## config.mk

```make
export PLATFORM = asap7
export DESIGN_NAME = spi_cmd_deserializer
export DESIGN_NICKNAME = d
export VERILOG_FILES = /design/src/rtl/spi_cmd_deserializer.sv
export SDC_FILE = /design/constraint.sdc
export NUM_CORES = 1
export LEC_CHECK = 0
export BUFFER_PORTS_ARGS = -buffer_cell BUFx2_ASAP7_75t_R
export CORE_UTILIZATION = 54
export CORNER = WC
export DETAILED_ROUTE_END_ITERATION = 6
export GPL_TIMING_DRIVEN = 1
export PLACE_DENSITY_LB_ADDON = 0.08
export SETUP_SLACK_MARGIN = 2.0
export SLEW_MARGIN = 20
export SYNTH_ARGS = -nofsm -noshare
export SYNTH_HDL_FRONTEND = slang
export SYNTH_SLANG_ARGS = --single-unit
```

## constraint.sdc

```tcl
# times in ps, capacitances in fF
create_clock -name clock -period 728 [get_ports clock]
set_input_delay 218.4 -clock clock [delete_from_list [all_inputs] [get_ports clock]]
set_output_delay 218.4 -clock clock [all_outputs]
set_load 2 [all_outputs]
```

## src/rtl/spi_cmd_deserializer.sv

```systemverilog
// spi_cmd_deserializer: SPI mode-0 (MSB first) slave that collects WORD_WIDTH-bit
// command frames from asynchronous pins and presents each accepted word as
// cmd_data with a one-cycle cmd_valid strobe; malformed frames pulse frame_error.
// Optional feature macro: SPI_CMD_ECHO_EN -- when defined, the previously accepted
// word is shifted back out on miso during the next frame; otherwise miso is 0.
module spi_cmd_deserializer #(
  parameter int WORD_WIDTH  = 32,
  parameter int SYNC_STAGES = 2
) (
  input  logic                  clock,
  input  logic                  reset,
  input  logic                  sclk,
  input  logic                  mosi,
  input  logic                  ss_n,
  output logic                  miso,
  output logic [WORD_WIDTH-1:0] cmd_data,
  output logic                  cmd_valid,
  output logic                  frame_error,
  output logic                  busy
);

  localparam int CW = $clog2(WORD_WIDTH + 1);
  localparam logic [CW-1:0] FULL = CW'(WORD_WIDTH);

  typedef enum logic [1:0] {IDLE, ACTIVE, COMMIT} state_t;

  state_t state, next_state;

  // Pin synchronisers: bit 0 is the first stage, MSB is the synced value.
  logic [SYNC_STAGES-1:0] sclk_sync, mosi_sync, ss_sync;
  logic                   sclk_hist, ss_hist;
  // Marks when the chain and history flop hold real pin samples rather than
  // reset values, so a select already low at reset release is not a falling edge.
  logic [SYNC_STAGES:0]   primed;

  logic sclk_s, mosi_s, ss_s;
  logic sclk_rise, ss_rise, ss_fall;

  logic [WORD_WIDTH-1:0] shift_reg;
  logic [CW-1:0]         bit_cnt;
  logic                  overrun;

  logic valid_nxt, err_nxt, busy_nxt;

  // Synchronise the SPI pins into the clock domain and keep one history flop.
  always_ff @(posedge clock or posedge reset) begin
    if (reset) begin
      sclk_sync <= '0;
      mosi_sync <= '0;
      ss_sync   <= '1;
      sclk_hist <= 1'b0;
      ss_hist   <= 1'b1;
      primed    <= '0;
    end else begin
      sclk_sync <= {sclk_sync[SYNC_STAGES-2:0], sclk};
      mosi_sync <= {mosi_sync[SYNC_STAGES-2:0], mosi};
      ss_sync   <= {ss_sync[SYNC_STAGES-2:0], ss_n};
      sclk_hist <= sclk_sync[SYNC_STAGES-1];
      ss_hist   <= ss_sync[SYNC_STAGES-1];
      primed    <= {primed[SYNC_STAGES-1:0], 1'b1};
    end
  end

  assign sclk_s    = sclk_sync[SYNC_STAGES-1];
  assign mosi_s    = mosi_sync[SYNC_STAGES-1];
  assign ss_s      = ss_sync[SYNC_STAGES-1];
  assign sclk_rise = sclk_s & ~sclk_hist;
  assign ss_rise   = ss_s & ~ss_hist;
  assign ss_fall   = ~ss_s & ss_hist & primed[SYNC_STAGES];

  // FSM state register.
  always_ff @(posedge clock or posedge reset) begin
    if (reset) state <= IDLE;
    else       state <= next_state;
  end

  // FSM next-state logic; a select rising edge always ends the frame.
  always_comb begin
    next_state = state;
    case (state)
      IDLE:    if (ss_fall) next_state = ACTIVE;
      ACTIVE:  if (ss_rise) next_state = COMMIT;
      COMMIT:  next_state = IDLE;
      default: next_state = IDLE;
    endcase
  end

  // FSM output decode: next values of the registered strobes and busy flag.
  always_comb begin
    valid_nxt = 1'b0;
    err_nxt   = 1'b0;
    busy_nxt  = (next_state != IDLE);
    if (state == COMMIT) begin
      if (bit_cnt == FULL && !overrun) valid_nxt = 1'b1;
      else                             err_nxt   = 1'b1;
    end
  end

  // Register the outputs; cmd_data only changes on an accepted frame.
  always_ff @(posedge clock or posedge reset) begin
    if (reset) begin
      cmd_valid   <= 1'b0;
      frame_error <= 1'b0;
      busy        <= 1'b0;
      cmd_data    <= '0;
    end else begin
      cmd_valid   <= valid_nxt;
      frame_error <= err_nxt;
      busy        <= busy_nxt;
      if (valid_nxt) cmd_data <= shift_reg;
    end
  end

  // Shift in data bits and count them; a select rise in the same cycle as an
  // sclk rise takes priority, so that sclk edge is dropped.
  always_ff @(posedge clock or posedge reset) begin
    if (reset) begin
      shift_reg <= '0;
      bit_cnt   <= '0;
      overrun   <= 1'b0;
    end else if (state == IDLE && ss_fall) begin
      bit_cnt <= '0;
      overrun <= 1'b0;
    end else if (state == ACTIVE && !ss_rise && sclk_rise) begin
      shift_reg <= {shift_reg[WORD_WIDTH-2:0], mosi_s};
      if (bit_cnt == FULL) overrun <= 1'b1;
      else                 bit_cnt <= bit_cnt + CW'(1);
    end
  end

`ifdef SPI_CMD_ECHO_EN
  logic [WORD_WIDTH-1:0] tx_reg;
  logic                  sclk_fall;

  assign sclk_fall = ~sclk_s & sclk_hist;

  // Load the last accepted word at frame start and shift it out MSB first,
  // advancing on sclk falling edges so the master samples on rising edges.
  always_ff @(posedge clock or posedge reset) begin
    if (reset) begin
      tx_reg <= '0;
    end else if (state == IDLE && ss_fall) begin
      tx_reg <= cmd_data;
    end else if (state == ACTIVE && sclk_fall) begin
      tx_reg <= {tx_reg[WORD_WIDTH-2:0], 1'b0};
    end
  end

  assign miso = tx_reg[WORD_WIDTH-1];
`else
  assign miso = 1'b0;
`endif

endmodule

```

======== Yosys cells after proc, flatten, opt, wreduce, memory -nomap -nowiden ========
Cells that the tools add are included.
word-level totals
  bits of input ports ..................... 5
  word-level logic and storage cells ...... 53
  bits in registers ....................... 87
  output and inout port bits .............. 36
operators by class
  mux-type cells .......................... 13
  reductions and logical operators ........ 13
  $add $sub $neg .......................... 1
  bitwise gates (word level) .............. 8
  eq/ne operators ......................... 4
operators with widths
  kind                   number
  $mux W6                3
  $mux W1                7
  $add A6 B1 Y6 const B  1
  $eq A6 B6 Y1 const B   1
  $reduce_and A2 Y1      3
  $reduce_bool A2 Y1     3
  $and A1 B1 Y1          4
  $logic_and A1 B1 Y1    4
  $mux W2                2
  $not A1 Y1             4
  $pmux W2 S2            1
  $eq A2 B1 Y1 const B   1
  $eq A2 B2 Y1 const B   1
  $logic_not A1 Y1       2
  $logic_not A2 Y1       1
  $ne A2 B1 Y1 const B   1

======== Depth between registers and ports, before layout ========
Gate-level depths: netlist (run 1).
  depth after elaboration ................. 7
  mapped depth ............................ 7
  depth with buffers taken out ............ 4

======== Worst setup path before layout (run 1) ========
OpenSTA, ideal clock, no wires.
  path kind ............................... flip-flop to flip-flop
  start point ............................. register bit_cnt[2]
  end point ............................... register cmd_data[10]
  cell stages (with the launch flop) ...... 7
  path slack .............................. 359.7 ps
  data required time ...................... 690.3 ps
  setup time .............................. 37.7 ps
  period minus slack after synthesis ...... 368.3 ps
  arrival time ............................ 330.6 ps
  cell sequence ........................... DFFASRHQNx1 NAND2x2 OR5x1 BUFx6f BUFx12f OA21x2 AOI21x1
on the way
  cells in the longest elaborated chain, start to end .. 4
ends and longest elaborated chain
  what                    RTL line  RTL
  from (decl)             40        logic [CW-1:0] bit_cnt;
  from (signal assigned)  127       else bit_cnt <= bit_cnt + CW'(1);
  $eq A6 B6 Y1            94        if (bit_cnt == FULL && !overrun) valid_nxt = 1'b1;
  $logic_and A1 B1 Y1     94
  $mux W1                 94
  $mux W1                 93        if (state == COMMIT) begin
  to (signal assigned)    110       if (valid_nxt) cmd_data <= shift_reg;
  to (decl)               16        output logic [WORD_WIDTH-1:0] cmd_data,
No other way between the ends.
A chain may end at the register's enable or synchronous reset.

======== Worst setup path in the final report (run 1) ========
  start point ............................. register cmd_data[29]
  end point ............................... output cmd_data[29]
No word-level cell between the ends.

==> summary.md, run 1 <==
| Metric | Value |
|---|---|
| Cell Pwr Density | 3660 mW/mm^2 |
| Maximum clock path buffer count | 2 |
| Die footprint | 152 sq um |
| Drt wl/cell | around 1.6 um |
| DR vias/cell | 6.36 |
| Slew margin rel. | 32.6% |
| # setup viols final | 0 |
| Grt total ovfl | 0 |
| Crit path arrival time | 271 ps |
| First-pass GRT wire length | 1530 um |
| Clock share of power | about 24% |
| Hold_sp | mosi_sync[0] |
| Startpoint types | flop |
| Post-route antenna net violation count | 0 |
| Final nets | about 470 |
| Wire length on M4 | 68 um |
| Critical Path RT | between 500 and 600 ps |
| Sequential share of power | 61.5% |
| Setup TNS | 0 ps |
| Crit path kind | reg -> out |
| CTS buffer count | 9 |
| Worst flop-to-flop path endpoint | cmd_data[24] |
| Final Hold Viols | 0 |
| Io pins | a little over 40 |
| Hold_buf cts | 0 |
| Row count | 38 |
| WL final | between 900 and 1000 um |
| Die Y | 12.3 um |
| TritonCTS clock tree | done |
| Area Growth Syn to Fin | 15.1% |
| Post-DP Area | roughly 64 sq um |
| Post-synthesis average cell area | between 0.15 and 0.2 sq um |
| Status | finished clean |
| Die width | 12.3 um |
| Fraction of layout cells with a size suffix above 1 | 25.4% |
| Final Skew | around 11 ps |
| Diode count | 0 |
| Worst reg2reg path startpoint | bit_cnt[1] |
| R2R setup slack | between 200 and 250 ps |
| Buffers on Ports | 39 |
| Worst Hold End | mosi_sync[1] |
| H-tree Lvls | 3 |
| RSZ-0062 raised after global routing | false |
| Worst vdd ir | 1.58 mV |
| Core area | 106 sq um |
| Max FO, Critical Path | 2 |
| Seq/Total Area, Yosys | 57.1% |
| Clk sinks | 87 |
| DR top layer | M5 |
| Critical Path End Type | output pin |
| HP Class | reg -> reg |
| Vias | 3,489 |
| Worst-path clk slew | 62 ps |
| Fmax | 2.04 GHz |
| HPWL after DPL | 593 um |
| Minimum clock period after layout | 489 ps |
| Max cap viols | 0 |
| Pint | roughly 0.16 mW |
| YS warnings | 1 |
| Post-Syn Area | roughly 58 sq um |
| Fin crit share | 67.2% |
| Finished Cell Area | between 60 and 70 sq um |
| NetSw | 0.0841 mW |
| GPL Wtd Cong | ~0.49 |
| Routed M2 length | 346 um |
| Total GRT Usage | under 10% |
| Post_cts resized | 0 |
| Leading cell type in the layout, fill and taps excluded | TIEHIx1 |
| Synth cell types | 30 |
| Final Max Slew Viols | 0 |
| Clk Latency, worst-skew pair | 102 ps |
| Seq cells post-synth | 87 |
| P_leak | ~660 nW |
| Logic pwr share | 14.2% |
| Commonest non-fill, non-tap cells in the layout | TIEHIx1, DFFASRHQNx1, AOI21x1 |
| Number of global-route vias before repair | 3,258 |
| Sw Ratio | between 30% and 40% |
| R2r worst-path depth | 5 |
| DRC viols | 0 |
| Cells after synthesis | 346 |
| Largest net degree at the start of global routing | 68 |
| 1st-pass router iterations | 3 |
| Worst Hold Depth | 1 |
| Initial Util | roughly 55% |
| CTS Root Cell | BUFx2 |
| Worst-margin pin slew | 216 ps |
| DR WL M3 | 449 um |
| Initial DRC Count | ~130 |
| Postcts setup bufs | 0 |
cell usage after synthesis:
cell | instances | area share, %
DFFASRHQNx1 | 87 | 57
AOI21x1 | 65 | 13
INVx1 | 54 | 4.1
AND3x1 | 38 | 5.8
OA21x2 | 33 | 5.8
BUFx2 | 9 | 1.1
BUFx6f | 6 | 1.5
AO31x2 | 5 | 2.0
BUFx3 | 5 | 0.76
NAND2x1 | 5 | 0.76
OR3x1 | 4 | 0.61
AND4x1 | 3 | 0.53
BUFx12f | 3 | 1.4
BUFx5 | 3 | 0.61
INVx2 | 3 | 0.30
OR4x1 | 3 | 0.53
AND2x2 | 2 | 0.30
NAND2x2 | 2 | 0.50
NOR2x1 | 2 | 0.30
OA211x2 | 2 | 0.40
OR4x2 | 2 | 0.40
OR5x1 | 2 | 0.40
AND4x2 | 1 | 0.20
AO211x2 | 1 | 0.40
AO21x1 | 1 | 0.15
AO32x1 | 1 | 0.20
NOR2x2 | 1 | 0.25
TIEHIx1 | 1 | 0.076
TIELOx1 | 1 | 0.076
XOR2x2 | 1 | 0.28
layout make-up:
| class | instances | area, sq um |
|---|---|---|
| tie cells | 89 | 3.89 |
| clock inverters | 4 | 0.321 |
| fillers | 594 | 39.4 |
| repair buffers | 50 | 4.30 |
| flip-flops and latches | 87 | 33.0 |
| well taps | 76 | 2.22 |
| multi-input cells | 174 | 19.0 |
| inverters | 57 | 2.58 |
| clock buffers | 12 | 1.14 |
stage by stage:
step                setup slack, ps  hold slack, ps  total power [mW]  utilization [%]  std cells
global route                    225            63.3             0.252             62.8        549
CTS                             235            62.6             0.243             61.9        545
floorplan                       240            67.2             0.182                -        433
detailed placement              253            68.9             0.186             60.6        529
finish                          239            63.0             0.243             62.8        549
global placement                261            67.3             0.185             60.6        529
power groups by stage:
stage | logic (mW) | registers [mW] | clock network (mW)
floorplan | 0.0353 | 0.147 | 0
global placement | 0.0332 | 0.152 | 0
detailed placement | 0.0338 | 0.153 | 0
CTS | 0.0339 | 0.150 | 0.0597
global route | 0.0371 | 0.152 | 0.0628
finish | 0.0346 | 0.150 | 0.0591
kinds of logic (layout without fill, tap and decap cells):
family                 count (synthesis)  count (layout)  synth area share [%]
AND/OR/NAND/NOR                       65              65                  10.6
other                                  2              89                 0.151
buffers and inverters                 83             123                  9.77
AO/OA/AOI/OAI                        108             108                  22.1
XOR/XNOR                               1               1                 0.278
flip-flops                            87              87                  57.1
critical path: stages, from the launching register on:
cell and delay [ps]:
DFFASRHQNx1 114, INVx1 22, BUFx2 34
routing by layer:
metal  global-route usage (%)  up-vias
M5                       3.26        0
M7                          0        -
M6                          0        0
M2                       17.9     1991
M4                       1.93       37
M3                       15.3      166
M1                          -     1295
worst max-delay path by stage:
stage          cells past startpoint            to  slack, ps         start
6_report                           2  cmd_data[29]        239  cmd_data[29]
5_1_grt                            2  cmd_data[29]        225  cmd_data[29]
4_1_cts                            2  cmd_data[29]        235  cmd_data[29]
3_5_place_dp                       5  cmd_data[15]        253    bit_cnt[1]
3_3_place_gp                       5  cmd_data[15]        261    bit_cnt[1]
2_1_floorplan                      1       ss_hist        240         reset
Power figures use the tool's default switching activity.
==> inputs of run 2 (changes only) <==
clock period = 435 ps   (was 728 ps; I/O delays follow)
==> run 2 against run 1 <==
Against the previous run:
- register-to-register slack got worse by 210 ps
- routed wire length increased by 1.7%
- critical endpoint is now cmd_data[16]
- design area increased by 0.66%
- sequential cell count unchanged
- highest routed layer unchanged
==> summary.md, run 2 (same netlist as run 1, synthesis figures left out) <==
| Metric | Value |
|---|---|
| Status | finished clean |
| Fmax | 2.48 GHz |
| Critical-path top delay cell | OR5x1 |
| Worst-margin pin slew | 187 ps |
| Area Growth Syn to Fin | 15.9% |
| Worst setup margin | around 32 ps |
| Critical Path RT | 501 ps |
| Worst-path clk slew | 57 ps |
| Postcts setup bufs | 0 |
| First-pass GRT wire length | 1580 um |
| Crit path arrival time | ~470 ps |
| CTS Root Cell | BUFx2 |
| Hold_sp | mosi |
| Fin crit share | 92.7% |
| Leading cell type in the layout, fill and taps excluded | TIEHIx1 |
| Maximum clock path buffer count | 2 |
| Critical Path End Type | flop |
| Final nets | 484 |
| Worst Hold Depth | 1 |
| Worst path cell trace | NAND2x2, OR5x1, BUFx6f, OA21x2, AOI21x1 |
| Commonest non-fill, non-tap cells in the layout | TIEHIx1, DFFASRHQNx1, AOI21x1 |
| Post_cts resized | 0 |
| GPL Wtd Cong | 0.523 |
| Post-route antenna net violation count | 0 |
| NetSw | between 0.1 and 0.15 mW |
| HPWL after DPL | 655 um |
| Fraction of layout cells with a size suffix above 1 | 26.8% |
| Finished Cell Area | about 67 sq um |
| H-tree Lvls | 3 |
| Cell Pwr Density | 6000 mW/mm^2 |
| Startpoint types | flop |
| Diode count | 0 |
| R2r worst-path depth | 5 |
| Hold_buf cts | 0 |
| Logic pwr share | between 10% and 20% |
| Final Skew | roughly 9.3 ps |
| RSZ-0062 raised after global routing | false |
| WL final | 916 um |
| Total GRT Usage | approximately 8% |
| Initial DRC Count | 118 |
| Crit path kind | reg -> reg |
| Vias | roughly 3,500 |
| # setup viols final | 0 |
| Core area | 106 sq um |
| Io pins | 41 |
| Die Y | 12.3 um |
| Die width | 12.3 um |
| Pint | 0.266 mW |
| Buffers on Ports | 39 |
| Row count | 38 |
| TritonCTS clock tree | done |
| Final Hold Viols | 0 |
| Post-DP Area | roughly 66 sq um |
| Drt wl/cell | 1.64 um |
| P_leak | between 600 and 700 nW |
| 1st-pass router iterations | 4 |
| Grt total ovfl | 0 |
| Largest stage delay on the critical path | 120 ps |
| Largest net degree at the start of global routing | 48 |
| Sequential share of power | 61.5% |
| Buf+Inv Stages, Crit Path | 1 |
| DRC viols | 0 |
| Minimum clock period after layout | 403 ps |
| Worst vdd ir | 2.87 mV |
| Worst reg2reg path startpoint | bit_cnt[2] |
| CP top delay family | simple AND/OR/NAND/NOR gates |
| Sw Ratio | 33.5% |
| Initial Util | between 50% and 60% |
| Number of global-route vias before repair | 3,334 |
| Max cap viols | 0 |
| R2R setup slack | 32 ps |
| DR vias/cell | ~6.3 |
| Final Max Slew Viols | 0 |
| Clk sinks | 87 |
| Die footprint | ~150 sq um |
| Clk Latency, worst-skew pair | 97 ps |
| Clock share of power | 23.0% |
| Setup TNS | 0 ps |
| Worst flop-to-flop path endpoint | cmd_data[16] |
| DP Worst Slack | 41.2 ps |
| Worst Hold End | mosi_sync[0] |
| HP Class | in -> reg |
| Slew margin rel. | roughly two fifths |
| CTS buffer count | 9 |
| Max FO, Critical Path | 15 |
## run 2: cell types whose count changed in the layout (fill, tap and decap cells not counted), sizes merged
cell | previous run | this run
BUF | 62 | 75
INV | 61 | 57
## run 2: power by group through the flow
stage                     Sequential (mW)  Combinational [mW]  Clock [mW]
after floorplan                     0.246              0.0588           0
after global placement              0.252              0.0613           0
after detailed placement            0.252              0.0623           0
after CTS                           0.247              0.0624      0.0936
after global routing                0.251              0.0664      0.0992
final                               0.247              0.0622      0.0923
## run 2: worst reg2reg max path, stage delays in order (launching register included)
cell,delay (ps)
DFFASRHQNx1,113
NAND2x2,19
OR5x1,120
BUFx6f,59
OA21x2,44
AOI21x1,18
## run 2: per-stage QoR
step / hold slack [ps] / power, mW / utilization (%) / instances
finish: 23.3 / 0.401 / 63.2 / 558
CTS: 18.2 / 0.403 / 63.2 / 558
global placement: 68.0 / 0.313 / 62.0 / 544
floorplan: 67.2 / 0.305 / - / 433
global route: 11.9 / 0.417 / 63.2 / 558
detailed placement: 68.3 / 0.315 / 62.0 / 544
## run 2: worst max-delay path by stage
stage | from | end | slack (ps) | cells past startpoint
finish | bit_cnt[2] | cmd_data[16] | 32 | 5
global route | bit_cnt[2] | cmd_data[22] | 18 | 5
CTS | bit_cnt[2] | cmd_data[22] | 32 | 5
detailed placement | bit_cnt[2] | cmd_data[22] | 41 | 5
global placement | bit_cnt[2] | cmd_data[22] | 47 | 5
floorplan | reset | ss_hist | 35 | 1
## run 2: final cells by class
type	instances	area (sq um)
clock buffer	14	1.28
fill	587	38.9
inverter	57	2.58
multi-input combinational	174	19.0
sequential	87	33.0
tap	76	2.22
tie	89	3.89
timing repair buffer	61	4.91
## run 2: metal layers
metal	wire (um)	GRT usage (%)	up-vias
M1	-	-	1315
M2	336	18.0	2012
M3	481	16.4	155
M4	66	1.75	36
M5	31	2.98	0
M6	0	0	0
M7	0	0	-
==> inputs of run 3 (changes only) <==
==> constraint.sdc (replaced) <==
# times in ps, capacitances in fF
create_clock -name clock -period 435 [get_ports clock]
set_input_delay 21.75 -clock clock [delete_from_list [all_inputs] [get_ports clock]]
set_output_delay 21.75 -clock clock [all_outputs]
set_load 2 [all_outputs]
==> run 3 against run 2 <==
Against the previous run:
- fmax shrank 0.73%
- register-to-register slack lost 3 ps
- global-route usage grew 0.17 points
- sequential power is essentially flat
- via count grew 2.2%
- worst setup slack lost 3.0 ps
- critical path depth is the same
- final cell count grew 2.3%
- design area grew 1.2%
==> summary.md, run 3 (same netlist as run 1, synthesis figures left out) <==
| Metric | Value |
|---|---|
| Status | finished clean |
| Fmax | around 2.5 GHz |
| Post_cts resized | 0 |
| TritonCTS clock tree | done |
| Setup TNS | 0 ps |
| Crit path kind | reg -> reg |
| Postcts setup bufs | 0 |
| Vias | roughly 3,600 |
| Hold_buf cts | 14 |
| WL final | 949 um |
| Minimum clock period after layout | 406 ps |
| Core area | 106 sq um |
| Final Skew | 12.4 ps |
| Largest stage delay on the critical path | 119 ps |
| Design Power | 0.402 mW |
| Critical Path End Type | flop |
| First-pass GRT wire length | 1610 um |
| M2 GRT Util | 17.9% |
| Worst reg2reg path startpoint | bit_cnt[2] |
| Fraction of layout cells with a size suffix above 1 | 28.7% |
| HPWL after DPL | 656 um |
| Total GRT Usage | between 8 and 9% |
| CTS buffer count | 9 |
| HP Class | in -> async |
| Post-route antenna net violation count | 0 |
| M4 global-route usage | 1.93% |
| FILL cells | 566 |
| Final Hold Viols | 0 |
| # setup viols final | 0 |
| Critical-path top delay cell | OR5x1 |
| RSZ-0062 raised after global routing | false |
| P_leak | 675 nW |
| Initial DRC Count | 81 |
| Leading cell type in the layout, fill and taps excluded | TIEHIx1 |
| H-tree Lvls | 3 |
| Worst-margin pin slew | 224 ps |
| Max cap viols | 0 |
| DR vias/cell | 6.30 |
| Non-filler cells, final | 571 |
| Placed cells | about 540 |
| Fin crit share | 93.4% |
| Final nets | 496 |
| CTS Root Cell | BUFx2 |
| Area Growth Syn to Fin | 17.2% |
| Startpoint types | flop |
| Row count | 38 |
| Maximum clock path buffer count | 2 |
| Worst vdd ir | around 2.5 mV |
| Die width | between 10 and 15 um |
| Diode count | 0 |
| Initial Util | 54.6% |
| Critical Path RT | about 500 ps |
| Final Max Slew Viols | 0 |
| M3 GRT Util | 17.0% |
| Final core utilization | 64.0% |
| Worst-path clk slew | roughly 64 ps |
| Grt total ovfl | 0 |
| Die footprint | 152 sq um |
| R2r worst-path depth | 5 |
| Max FO, Critical Path | 15 |
| Clk sinks | 87 |
| DRC viols | 0 |
| Buf+Inv Stages, Crit Path | 1 |
| Cell Pwr Density | 5940 mW/mm^2 |
| R2R setup slack | 29 ps |
| Clk Latency, worst-skew pair | 102 ps |
| CP top delay family | simple AND/OR/NAND/NOR gates |
| Die Y | 12.3 um |
| Buffers on Ports | 39 |
| Worst Hold Slack | ~14 ps |
| Largest net degree at the start of global routing | 63 |
| Worst flop-to-flop path endpoint | cmd_data[21] |
| Global routing's busiest layer | M2 |
| Crit path arrival time | 475 ps |
| Commonest non-fill, non-tap cells in the layout | TIEHIx1, DFFASRHQNx1, BUFx2 |
| GPL Wtd Cong | 0.526 |
| Worst path cell trace | NAND2x2, OR5x1, BUFx6f, OA21x2, AOI21x1 |
| Number of global-route vias before repair | roughly 3,500 |
| Slew margin rel. | between 30% and 40% |
| Drt wl/cell | 1.66 um |
| 1st-pass router iterations | 2 |
| Io pins | 41 |
==> run 3: power by group <==
group | switching (mW) | internal, mW
sequential | 0.0458 | 0.201
combinational | 0.0344 | 0.0293
clock | 0.0621 | 0.0284
total | 0.142 | 0.259
==> run 3: how the worst max path moves through the flow <==
stage | start | end | slack [ps] | cells after the start
5_1_grt | bit_cnt[2] | cmd_data[20] | 22 | 5
3_3_place_gp | bit_cnt[2] | cmd_data[16] | 48 | 5
3_5_place_dp | bit_cnt[2] | cmd_data[21] | 40 | 5
4_1_cts | bit_cnt[2] | cmd_data[21] | 30 | 5
6_report | bit_cnt[2] | cmd_data[21] | 29 | 5
2_1_floorplan | bit_cnt[2] | cmd_data[10] | 67 | 6
==> run 3: final cells by class <==
| type | count | area, sq um | area share (%) |
|---|---|---|---|
| tie cells | 89 | 3.89 | 5.75 |
| well taps | 76 | 2.22 | 3.27 |
| multi-input cells | 174 | 19.0 | 28.1 |
| clock inverters | 5 | 0.394 | 0.582 |
| clock buffers | 10 | 0.860 | 1.27 |
| flip-flops and latches | 87 | 33.0 | 48.7 |
| repair buffers | 73 | 5.72 | 8.44 |
| inverters | 57 | 2.58 | 3.81 |
==> run 3: per-layer routing <==
layer	share of wire [%]	vias to the layer above	routed length, um
M1	-	1340	-
M2	37	2058	352
M3	53	164	504
M4	6.4	33	61
M5	3.2	0	30
M6	0	0	0
M7	0	-	0
==> run 3: worst reg2reg max path: stages (launching register included) <==
cell and delay [ps]:
DFFASRHQNx1 113, NAND2x2 19, OR5x1 119, BUFx6f 58, OA21x2 46, AOI21x1 20
==> run 3: stage by stage <==
stage	instance area, sq um	worst slack [ps]
after global placement	65.4	48.1
final	67.7	28.9
after detailed placement	65.4	39.7
after floorplan	61.6	66.7
after CTS	67.7	30.0
after global routing	67.7	22.4
